## config.mk

```make
export PLATFORM = asap7
export DESIGN_NAME = acc_decoder_flat
export DESIGN_NICKNAME = d
export VERILOG_FILES = /design/src/rtl/acc_decoder_if.sv /design/src/rtl/acc_decoder.sv /design/src/flat_wrapper.sv
export SDC_FILE = /design/constraint.sdc
export NUM_CORES = 1
export LEC_CHECK = 0
export BUFFER_PORTS_ARGS = -buffer_cell BUFx3_ASAP7_75t_R
export CAP_MARGIN = 10
export CORE_ASPECT_RATIO = 1.25
export CORE_MARGIN = 1
export CORE_UTILIZATION = 50
export CORNER = WC
export DETAILED_ROUTE_END_ITERATION = 8
export GPL_TIMING_DRIVEN = 0
export PLACE_DENSITY = 0.66
export SLEW_MARGIN = 20
export SYNTH_ARGS = -nofsm -noshare
export SYNTH_HDL_FRONTEND = slang
export SYNTH_SLANG_ARGS = --single-unit
```

## constraint.sdc

```tcl
# times in ps, capacitances in fF
create_clock -name clk -period 1165 [get_ports clk]
set_input_delay 58.25 -clock clk [delete_from_list [all_inputs] [get_ports clk]]
set_output_delay 58.25 -clock clk [all_outputs]
set_load 3 [all_outputs]
```

## src/rtl/acc_decoder_if.sv

```systemverilog
// acc_decoder_if: sample-stream bundle for the accumulator decoder.
//   in_data/in_valid/in_ready    : accumulated-sample input handshake
//   out_data/out_valid/out_ready : recovered-data output handshake
// modport slave is the decoder side; modport master is the side that
// feeds samples in and consumes recovered data.
interface acc_decoder_if #(
    parameter int ACC_W  = 8,
    parameter int DATA_W = 4
);
    logic [ACC_W-1:0]  in_data;
    logic              in_valid;
    logic              in_ready;
    logic [DATA_W-1:0] out_data;
    logic              out_valid;
    logic              out_ready;

    modport master (
        output in_data, in_valid, out_ready,
        input  in_ready, out_data, out_valid
    );

    modport slave (
        input  in_data, in_valid, out_ready,
        output in_ready, out_data, out_valid
    );
endinterface

```

## src/rtl/acc_decoder.sv

```systemverilog
// acc_decoder: inverts a triple-accumulator encoder (a1+=d, a2+=a1, a3+=a2,
// all mod 2^ACC_W) by taking three successive differences of the a3 stream.
// Ports:
//   clk    : single clock, rising edge
//   reset  : asynchronous active-low reset
//   clr    : synchronous clear of history, output, err and count
//   bus    : acc_decoder_if.slave (in_* sample input, out_* recovered data)
//   err    : sticky flag, a recovered value did not fit in DATA_W bits
//   count  : accepted samples since reset/clr, saturating at 255
module acc_decoder #(
    parameter int ACC_W  = 8,
    parameter int DATA_W = 4
) (
    input  logic                clk,
    input  logic                reset,
    input  logic                clr,
    acc_decoder_if.slave        bus,
    output logic                err,
    output logic [7:0]          count
);

    logic [ACC_W-1:0]  y1, c1r, c2r;
    logic [ACC_W-1:0]  c1, c2, d;
    logic [DATA_W-1:0] out_data_q;
    logic              out_valid_q;
    logic              in_ready_c;
    logic              accept;

    // Difference chain; all arithmetic wraps so encoder wrap-around cancels.
    always_comb begin
        c1         = bus.in_data - y1;
        c2         = c1 - c1r;
        d          = c2 - c2r;
        in_ready_c = (!out_valid_q || bus.out_ready) && !clr;
        accept     = bus.in_valid && in_ready_c;
    end

    assign bus.in_ready  = in_ready_c;
    assign bus.out_data  = out_data_q;
    assign bus.out_valid = out_valid_q;

    // History and output register; history only moves on an accept, so a
    // stalled output freezes the whole decoder.
    always_ff @(posedge clk or negedge reset) begin
        if (!reset) begin
            y1          <= '0;
            c1r         <= '0;
            c2r         <= '0;
            out_data_q  <= '0;
            out_valid_q <= 1'b0;
        end else if (clr) begin
            y1          <= '0;
            c1r         <= '0;
            c2r         <= '0;
            out_data_q  <= '0;
            out_valid_q <= 1'b0;
        end else if (accept) begin
            y1          <= bus.in_data;
            c1r         <= c1;
            c2r         <= c2;
            out_data_q  <= d[DATA_W-1:0];
            out_valid_q <= 1'b1;
        end else if (out_valid_q && bus.out_ready) begin
            out_valid_q <= 1'b0;
        end
    end

    // Sticky overflow flag and saturating sample counter.
    always_ff @(posedge clk or negedge reset) begin
        if (!reset) begin
            err   <= 1'b0;
            count <= '0;
        end else if (clr) begin
            err   <= 1'b0;
            count <= '0;
        end else if (accept) begin
            if (|d[ACC_W-1:DATA_W]) begin
                err <= 1'b1;
            end
            if (count != 8'hFF) begin
                count <= count + 8'd1;
            end
        end
    end

endmodule
```

## src/flat_wrapper.sv

```systemverilog
// flat-port wrapper written by rule: the top's interface ports become plain ports
module acc_decoder_flat 
#(
    parameter int ACC_W  = 8,
    parameter int DATA_W = 4
)
  (clk, reset, clr, err, count, bus_in_data, bus_in_valid, bus_out_ready, bus_in_ready, bus_out_data, bus_out_valid);
  acc_decoder_if #(.ACC_W(ACC_W), .DATA_W(DATA_W)) bus_i ();
  input  logic clk;
  input  logic reset;
  input  logic clr;
  output logic err;
  output logic [7:0] count;
  input wire logic [$bits(bus_i.in_data)-1:0] bus_in_data;
  input wire logic [$bits(bus_i.in_valid)-1:0] bus_in_valid;
  input wire logic [$bits(bus_i.out_ready)-1:0] bus_out_ready;
  output wire logic [$bits(bus_i.in_ready)-1:0] bus_in_ready;
  output wire logic [$bits(bus_i.out_data)-1:0] bus_out_data;
  output wire logic [$bits(bus_i.out_valid)-1:0] bus_out_valid;
  assign bus_i.in_data = bus_in_data;
  assign bus_i.in_valid = bus_in_valid;
  assign bus_i.out_ready = bus_out_ready;
  assign bus_in_ready = bus_i.in_ready;
  assign bus_out_data = bus_i.out_data;
  assign bus_out_valid = bus_i.out_valid;
  acc_decoder #(.ACC_W(ACC_W), .DATA_W(DATA_W)) u_core (.clk(clk), .reset(reset), .clr(clr), .bus(bus_i), .err(err), .count(count));
endmodule
```

==> results.md, run 1 <==
• worst reg2reg path startpoint: u_core.y1[0]
• cell area after technology mapping: 43.2 µm²
• TritonCTS clock tree: built
• M4 layer wire length in the routed design: 47 µm
• Top FF cell, synth: DFFASRHQNx1_ASAP7_75t_R
• number of hold-slack violations in the final timing report: 0
• PD cells: 2300 nW/µm²
• row count: 38
• setup repair after global routing missed its margin: no
• core footprint: 84.8 µm²
• most instantiated cells after synthesis: DFFASRHQNx1_ASAP7_75t_R, INVx1_ASAP7_75t_R, AO21x1_ASAP7_75t_R, AND3x1_ASAP7_75t_R, XNOR2x2_ASAP7_75t_R
• weighted congestion at the end of routability-driven global placement: 0.536
• wirelength, routed: 772 µm
• number of instances in the synthesized netlist: 311
• maximum fanout encountered on the critical timing path: 4
• # H-tree levels: 2
• number of global-route vias before repair: 2,723
• sum of internal, switching and leakage power: 117 µW
• DRC violation total after the first TritonRoute iteration: 74
• count of maximum capacitance violations: 0
• CTS clk-pin slew, worst paths: 58 ps
• count of synthesis-stage warnings from yosys: 1
• Critical path buffers and inverters: 4
• placed wire-length estimate after detailed placement: 590 µm
• cell accounting for the most synthesized area: DFFASRHQNx1_ASAP7_75t_R
• R2R cell count: 17
• proportion of synthesized flip-flops having asynchronous set or reset: 100%
• Leakage Power: 497 nW
• data arrival time of the worst path: 1019 ps
• number of buffers on the longest clock path: 2
• all-layer global routing usage: 7.72%
• final worst hold slack: 9.02 ps
• global-route wire length before repair: 1.26 mm
• post-synthesis sequential element count: 38
• count of clock tree sinks: 38
• cell-by-cell trace of the critical path: NOR2x1 > FAx1 > INVx1 > FAx1 > INVx1 > FAx1 > INVx1 > FAx1 > INVx1 > MAJx2 > MAJx2 > FAx1 > XOR2x2 > NAND3x1 > AO21x1 > AO32x1 > AO211x2
• fill cell instance count of the final layout: 498
• Area growth, synth to finish: 17.2%
• CTS root buf: BUFx2_ASAP7_75t_R
• final routed wire length divided by cell count: 1.66 µm
• drt drc: 0
• maximum vdd ir drop: 696 µV
• time the worst path needs with I/O delays and setup: 962 ps
• data required time at the worst endpoint: 1222 ps
• Min-Delay Path Class: input pin to flop
• Routed Antenna Nets: 0
• fraction of the cycle the final worst path needs: 82.6%
• Initial Util: 51.0%
• actual transition at the worst max-transition pin: 184 ps
• cell at the slowest stage of the critical path: DFFASRHQNx1_ASAP7_75t_R
• Finish-stage setup viols: 0
• Die X: 10.3 µm
• number of nets in the layout: 408
• kind of end point of the critical path: flop
• antenna diode instance count: 0
• Critical R2R Capture: u_core.err
• remaining max-slew budget at the tightest pin: 42.5%
• drt pass-1 iters: 3
• cell depth of the worst hold path: 3
• input/output buffers: 24
• mean instance size in the synthesized netlist: 0.139 µm²
• cell count after placement: 448
• Hold Crit Endpoint: u_core.bus.out_valid
• final count of pins violating max slew: 0
• number of buffers created by CTS: 5
• synth unique cells: 40
• cell family with the largest share of critical-path delay: adder cells
• sum of routed wire segments on M2: 283 µm
• Final Non-Filler Cells: 465
• area enclosed by the die boundary: 128 µm²
• sequential-to-total area share from yosys stat: 33.3%
• top cells by area, synth: DFFASRHQNx1_ASAP7_75t_R, XNOR2x2_ASAP7_75t_R, AO21x1_ASAP7_75t_R
• library cell appearing most often on the critical path: FAx1_ASAP7_75t_R
• Crit Path Category: flop to flop
• post-CTS setup-driven buffer insertion count: 0
• Stages on worst setup path: 17
• latest clock arrival within the worst-skew pair: 82 ps
• via count of the routed design: 3,012
• worst hold path startpoint: bus_out_ready
• status: completed
• M3 Routed Length: 427 µm
• vias per cell: 6.48
• maximum number of pins on one net before global-route repair: 39
• delay of the slowest cell on the worst path: 121 ps
• maximum clock frequency: 1040 MHz
• Critical Path Start Type: flop
• setup slack, reg-to-reg: 203 ps
• fraction of layout instances using a drive strength above 1: 38.3%
• vertical die dimension: 12.4 µm
• I/O pin total: 28
• gr ovfl total: 0
• maximum clock skew at final layout: 7.16 ps
• setup tns final: 0 ps
• post-synth top area share: 33.3%
## repair_timing
action,CTS,global route
hold buffers,7,2
resized for setup,0,0
endpoints found under the hold margin,44,2
## layout make-up
class | count | area (µm²) | area share [%]
Tie cell | 38 | 1.66 | 3.28
Clock buffer | 7 | 0.744 | 1.47
Timing Repair Buffer | 33 | 2.76 | 5.44
Sequential cell | 38 | 14.4 | 28.4
Tap cell | 76 | 2.22 | 4.38
Inverter | 38 | 1.66 | 3.28
Clock inverter | 1 | 0.0875 | 0.173
Multi-Input combinational cell | 220 | 25.9 | 51.2
Buffer | 14 | 1.18 | 2.33
## worst max path at each step
| stage | to | startpoint | slack (ps) |
|---|---|---|---|
| 3_3_place_gp | u_core.err | u_core.y1[0] | 220 |
| 6_report | u_core.err | u_core.y1[0] | 203 |
| 3_5_place_dp | u_core.err | u_core.y1[0] | 209 |
| 5_1_grt | u_core.err | u_core.y1[0] | 147 |
| 4_1_cts | u_core.err | u_core.y1[0] | 198 |
| 2_1_floorplan | u_core.err | u_core.y1[0] | 276 |
## flip-flops by register name, summed over array words and instances, names as in the netlist
name and cells:
u_core.bus.out_data 4, u_core.bus.out_valid 1, u_core.c1r 8, u_core.c2r 8, u_core.count 8, u_core.err 1
u_core.y1 8
## through the flow
step / instance area [µm²] / worst slack, ps / util, %
after floorplan: 44.8 / 276 / -
after global placement: 49.2 / 220 / 58.0
after detailed placement: 49.2 / 209 / 58.0
after CTS: 50.5 / 198 / 59.6
after global routing: 50.7 / 147 / 59.8
final: 50.7 / 203 / 59.8
## where the power goes
group | switching (mW) | total [mW] | internal [mW]
sequential | 0.00346 | 0.0310 | 0.0275
combinational | 0.0316 | 0.0659 | 0.0339
clock | 0.0107 | 0.0196 | 0.00888
## cells in the final DEF (no fill, tap or decap), drive strengths merged, types with 8 or more instances in the layout
cell and n:
DFFASRHQN 38, AO21 25, OA21 17, OR2 10, AND2 11, BUF 54, OAI21 18, NOR2 11
INV 39, MAJ 10, TIEHI 38, XNOR2 22, AND3 23, NAND2 8, OR3 16
## cell families after synthesis
group,after synthesis,share of synthesized area (%)
flip-flops,38,33.3
adder cells (fa/ha/maj),17,6.34
AND/OR/NAND/NOR,88,18.7
other,1,0.101
buffers and inverters,52,6.58
AO/OA/AOI/OAI,90,25.7
XOR/XNOR,25,9.27
## worst min-delay path, cell delays in order
cell                delay, ps
BUFx3_ASAP7_75t_R          18
NOR2x1_ASAP7_75t_R         13
OA21x2_ASAP7_75t_R         35
## metal layers
metal / GRT usage, % / up-vias / share of wire [%]
M1: - / 1168 / -
M2: 15.3 / 1707 / 37
M3: 17.9 / 125 / 55
M4: 2.11 / 12 / 6.1
M5: 1.96 / 0 / 1.7
M6: 0 / 0 / 0
M7: 0 / - / 0
(Power assumes the default switching activity.)
==> run 2, diff against run 1 <==
--- a/config.mk
+++ b/config.mk
@@ -13,7 +13,7 @@
 export CORNER = WC
 export DETAILED_ROUTE_END_ITERATION = 8
 export GPL_TIMING_DRIVEN = 0
-export PLACE_DENSITY = 0.66
+export PLACE_DENSITY = 0.69
 export SLEW_MARGIN = 20
 export SYNTH_ARGS = -nofsm -noshare
 export SYNTH_HDL_FRONTEND = slang
==> constraint.sdc (replaced) <==
# times in ps, capacitances in fF
create_clock -name clk -period 860 [get_ports clk]
set_input_delay 43 -clock clk [delete_from_list [all_inputs] [get_ports clk]]
set_output_delay 43 -clock clk [all_outputs]
set_load 3 [all_outputs]
==> results.md, run 2 (synthesized netlist as in run 1, its figures left out) <==
• status: complete, but fails checks
• violated checks: hold timing
• gr ovfl total: 0
• setup repair after global routing missed its margin: yes
• worst reg2reg path startpoint: u_core.y1[0]
• maximum number of pins on one net before global-route repair: 39
• cell-by-cell trace of the critical path: NOR2x1 > FAx1 > INVx1 > FAx1 > INVx1 > FAx1 > BUFx3 > AO211x2 > AND5x2 > OR2x2 > XNOR2x2 > FAx1 > XOR2x2 > AO21x1 > AO21x1 > AO32x1 > AO211x2
• count of clock tree sinks: 38
• drt pass-1 iters: 3
• via count of the routed design: 3,070
• maximum clock frequency: 1170 MHz
• data required time at the worst endpoint: 943 ps
• post-layout instance area: 52.1 µm²
• maximum fanout encountered on the critical timing path: 4
• delay of the slowest cell on the worst path: 110 ps
• register share of total power: 25.7%
• switching fraction of total power: 39.3%
• clock group share of total power: 16.6%
• cell at the slowest stage of the critical path: DFFASRHQNx1_ASAP7_75t_R
• vias per cell: 6.37
• most common cell after layout, fill and taps aside: BUFx2_ASAP7_75t_R
• CTS clk-pin slew, worst paths: 64 ps
• Initial Util: 51.0%
• drt drc: 0
• all-layer global routing usage: 7.97%
• M3 Routed Length: 445 µm
• input/output buffers: 24
• CTS root buf: BUFx2_ASAP7_75t_R
• weighted congestion at the end of routability-driven global placement: 0.527
• highest routing layer actually used: M5
• maximum vdd ir drop: 793 µV
• Routed Antenna Nets: 0
• M4 layer wire length in the routed design: 47 µm
• Crit Path Category: flop to flop
• wirelength, routed: 802 µm
• power spent charging and discharging nets: 64.1 µW
• fraction of layout instances using a drive strength above 1: 41.4%
• Area growth, synth to finish: 20.5%
• row count: 38
• most frequent cells in the layout: BUFx2_ASAP7_75t_R, DFFASRHQNx1_ASAP7_75t_R, TIEHIx1_ASAP7_75t_R
• global-route wire length before repair: 1.32 mm
• I/O pin total: 28
• vertical die dimension: 12.4 µm
• proportion of power drawn by combinational gates: 57.7%
• number of nets in the layout: 425
• Finish-stage setup viols: 0
• Critical Path Start Type: flop
• PD cells: 3130 nW/µm²
• data arrival time of the worst path: 936 ps
• count of maximum capacitance violations: 0
• latest clock arrival within the worst-skew pair: 86 ps
• maximum clock skew at final layout: 10.1 ps
• final worst hold slack: -0.819 ps
• number of global-route vias before repair: 2,888
• final routed wire length divided by cell count: 1.66 µm
• sum of routed wire segments on M2: 293 µm
• number of hold-slack violations in the final timing report: 1
• kind of end point of the critical path: flop
• antenna diode instance count: 0
• final count of pins violating max slew: 0
• # H-tree levels: 2
• number of buffers created by CTS: 5
• origin of the worst setup path: u_core.y1[0]
• library cell appearing most often on the critical path: FAx1_ASAP7_75t_R
• Min-Delay Path Class: input pin to async pin
• placed wire-length estimate after detailed placement: 583 µm
• DRC violation total after the first TritonRoute iteration: 64
• number of buffers on the longest clock path: 2
• actual transition at the worst max-transition pin: 187 ps
• core footprint: 84.8 µm²
• Leakage Power: 518 nW
• area enclosed by the die boundary: 128 µm²
• fraction of the cycle the final worst path needs: 99.2%
• setup tns final: 0 ps
• Die X: 10.3 µm
• standard cell area after detailed placement: 49.3 µm²
• internal power component: 98.5 µW
• setup slack, reg-to-reg: 6 ps
• remaining max-slew budget at the tightest pin: 41.5%
• time the worst path needs with I/O delays and setup: 854 ps
• TritonCTS clock tree: built
-- run 2: path summary, 6_finish.rpt --
path	cells after the start	to
max	17	u_core.err
min	2	u_core.count[0]
max reg2reg	17	u_core.err
min reg2reg	1	u_core.count[6]
max in group asynchronous	2	u_core.c1r[2]
min in group clk	3	u_core.count[6]
-- run 2: layout make-up --
cell class / count / area, µm²
flip-flops and latches: 38 / 14.4
plain buffers: 14 / 1.18
fillers: 485 / 32.7
clock inverters: 1 / 0.0875
clock buffers: 7 / 0.744
repair buffers: 50 / 4.02
tie cells: 38 / 1.66
inverters: 38 / 1.68
well taps: 76 / 2.22
multi-input cells: 220 / 26.1
-- run 2: timing repair --
action | 4_1_cts | 5_1_grt
endpoints found under the hold margin | 47 | 0
hold buffers | 11 | 0
gates cloned | 0 | 0
setup endpoints to repair | 1 | 1
resized for setup | 0 | 2
setup buffers | 8 | 8
pin swaps | 6 | 13
-- run 2: power by group through the flow --
stage | Sequential (mW) | Clock [mW] | Combinational, mW
2_1_floorplan | 0.0423 | 0 | 0.0779
3_3_place_gp | 0.0429 | 0 | 0.0883
3_5_place_dp | 0.0430 | 0 | 0.0892
4_1_cts | 0.0419 | 0.0272 | 0.0922
5_1_grt | 0.0423 | 0.0286 | 0.0986
6_report | 0.0418 | 0.0271 | 0.0942
-- run 2: worst max-delay path: cells and delay by family, from the launching register on --
| family | cells | cell delay [ps] |
|---|---|---|
| fa+ha+maj | 4 | 205 |
| compound gates | 5 | 192 |
| simple gates | 3 | 120 |
| xor+xnor | 2 | 115 |
| buf+inv | 3 | 110 |
| flops | 1 | 110 |
-- run 2: routing by layer --
metal | vias up | GRT usage (%)
M7 | - | 0
M6 | 0 | 0
M5 | 0 | 2.16
M4 | 18 | 2.08
M3 | 115 | 18.0
M2 | 1733 | 16.3
M1 | 1204 | -
-- run 2: stage by stage --
stage | hold slack, ps | util [%] | power [mW] | worst slack [ps] | instances
final | -0.819 | 61.5 | 0.163 | 6.48 | 482
after global routing | 0.150 | 61.5 | 0.170 | -22.4 | 482
after CTS | 2.17 | 60.8 | 0.161 | 5.54 | 475
after detailed placement | 83.9 | 58.2 | 0.132 | -88.4 | 448
after global placement | 83.8 | 58.2 | 0.131 | -79.6 | 448
after floorplan | 14.8 | - | 0.120 | -22.6 | 348
==> run 3, diff against run 2 <==
--- a/config.mk
+++ b/config.mk
@@ -14,6 +14,7 @@
 export DETAILED_ROUTE_END_ITERATION = 8
 export GPL_TIMING_DRIVEN = 0
 export PLACE_DENSITY = 0.69
+export SETUP_SLACK_MARGIN = 30.0
 export SLEW_MARGIN = 20
 export SYNTH_ARGS = -nofsm -noshare
 export SYNTH_HDL_FRONTEND = slang
==> results.md, run 3 (synthesized netlist as in run 1, its figures left out) <==
• remaining max-slew budget at the tightest pin: 41.0%
• kind of end point of the critical path: flop
• weighted congestion at the end of routability-driven global placement: 0.527
• violated checks: hold timing
• maximum clock skew at final layout: 9.40 ps
• status: complete, but fails checks
• data required time at the worst endpoint: 944 ps
• final count of pins violating max slew: 0
• final routed wire length divided by cell count: 1.67 µm
• final worst hold slack: -1.00 ps
• proportion of power drawn by combinational gates: 57.6%
• clock group share of total power: 16.7%
• maximum vdd ir drop: 813 µV
• latest clock arrival within the worst-skew pair: 86 ps
• most common cell after layout, fill and taps aside: BUFx2_ASAP7_75t_R
• DRC violation total after the first TritonRoute iteration: 67
• drt drc: 0
• vias per cell: 6.37
• number of buffers created by CTS: 5
• input/output buffers: 24
• Finish-stage setup viols: 0
• count of clock tree sinks: 38
• switching fraction of total power: 39.4%
• delay of the slowest cell on the worst path: 110 ps
• pre-CTS worst setup slack: -88.4 ps
• number of nets in the layout: 424
• CTS clk-pin slew, worst paths: 64 ps
• Critical Path Start Type: flop
• global-route wire length before repair: 1.33 mm
• # H-tree levels: 2
• cell family with the largest share of critical-path delay: adder cells
• core footprint: 84.8 µm²
• CTS root buf: BUFx2_ASAP7_75t_R
• fraction of the cycle the final worst path needs: 99.3%
• number of buffers on the longest clock path: 2
• wirelength, routed: 803 µm
• power spent charging and discharging nets: 64.0 µW
• area enclosed by the die boundary: 128 µm²
• Crit Path Category: flop to flop
• Critical path buffers and inverters: 4
• maximum fanout encountered on the critical timing path: 2
• TritonCTS clock tree: built
• data arrival time of the worst path: 938 ps
• Initial Util: 51.0%
• Area growth, synth to finish: 20.4%
• number of global-route vias before repair: 2,893
• via count of the routed design: 3,063
• register share of total power: 25.7%
• actual transition at the worst max-transition pin: 189 ps
• sum of internal, switching and leakage power: 163 µW
• Die X: 10.3 µm
• fraction of layout instances using a drive strength above 1: 41.2%
• drt pass-1 iters: 3
• cell-by-cell trace of the critical path: NOR2x1 > FAx1 > INVx1 > FAx1 > INVx1 > FAx1 > INVx1 > FAx1 > INVx1 > MAJx2 > MAJx2 > FAx1 > XOR2x2 > AO21x1 > AO21x1 > AO32x1 > AO211x2
• setup repair after global routing missed its margin: yes
• gr ovfl total: 0
• number of hold-slack violations in the final timing report: 2
• Min-Delay Path Class: input pin to async pin
• library cell appearing most often on the critical path: FAx1_ASAP7_75t_R
• post-route worst setup slack: 5.82 ps
• PD cells: 3120 nW/µm²
• cell at the slowest stage of the critical path: DFFASRHQNx1_ASAP7_75t_R
• internal power component: 98.0 µW
• maximum number of pins on one net before global-route repair: 39
• I/O pin total: 28
• count of maximum capacitance violations: 0
• row count: 38
• Leakage Power: 517 nW
• maximum clock frequency: 1170 MHz
• vertical die dimension: 12.4 µm
• most frequent cells in the layout: BUFx2_ASAP7_75t_R, DFFASRHQNx1_ASAP7_75t_R, TIEHIx1_ASAP7_75t_R
• antenna diode instance count: 0
• Routed Antenna Nets: 0
• placed wire-length estimate after detailed placement: 583 µm
• time the worst path needs with I/O delays and setup: 854 ps
• all-layer global routing usage: 7.99%
## run 3: cell count changes in the layout (fill, tap and decap cells not counted), sizes merged
cell and change:
BUF -1
## run 3: metal layers
metal	track usage [%]	wire length, µm	up-vias
M2	16.4	295	1723
M7	0	0	-
M1	-	-	1202
M6	0	0	0
M3	18.0	448	120
M5	2.16	16	0
M4	2.08	43	18
## run 3: worst paths after layout
| kind | startpoint | to | slack, ps | cells past startpoint |
|---|---|---|---|---|
| worst max-delay path | u_core.y1[0] | u_core.err | 6 | 17 |
| worst min-delay path | reset | u_core.count[0] | -1 | 2 |
| worst max register to register | u_core.y1[0] | u_core.err | 6 | 17 |
| worst min register to register | u_core.count[7] | u_core.count[6] | 90 | 1 |
| max in group asynchronous | reset | u_core.c1r[2] | 802 | 2 |
| min in group clk | clr | u_core.count[6] | 8 | 3 |
## run 3: area by class of cell
cell class	instances	area (µm²)
plain buffers	14	1.18
clock buffers	7	0.744
repair buffers	49	3.95
flip-flops and latches	38	14.4
well taps	76	2.22
clock inverters	1	0.0875
fillers	482	32.7
tie cells	38	1.66
inverters	38	1.68
multi-input cells	220	26.1
## run 3: timing repair
action / in CTS / in global routing
endpoints found under the setup margin: 1 / 1
pin swaps: 10 / 9
setup buffers: 9 / 6
gates cloned: 0 / 0
hold endpoints to repair: 47 / 0
hold buffers: 11 / 0
resized for setup: 0 / 2
## run 3: power groups by stage
stage / Combinational, mW / Clock [mW] / Sequential (mW)
2_1_floorplan: 0.0779 / 0 / 0.0423
3_3_place_gp: 0.0883 / 0 / 0.0429
3_5_place_dp: 0.0892 / 0 / 0.0430
4_1_cts: 0.0928 / 0.0272 / 0.0419
5_1_grt: 0.0980 / 0.0286 / 0.0423
6_report: 0.0936 / 0.0271 / 0.0418
## run 3: metrics by stage
step	instance area, µm²	TNS (ps)	hold WS, ps	util, %	cells
after CTS	51.6	0	2.17	60.9	476
after global routing	52.0	-25.7	0.150	61.4	481
after detailed placement	49.3	-88.4	83.9	58.2	448
final	52.0	0	-1.00	61.4	481
after global placement	49.3	-79.6	83.8	58.2	448
after floorplan	45.0	-22.6	14.8	-	348
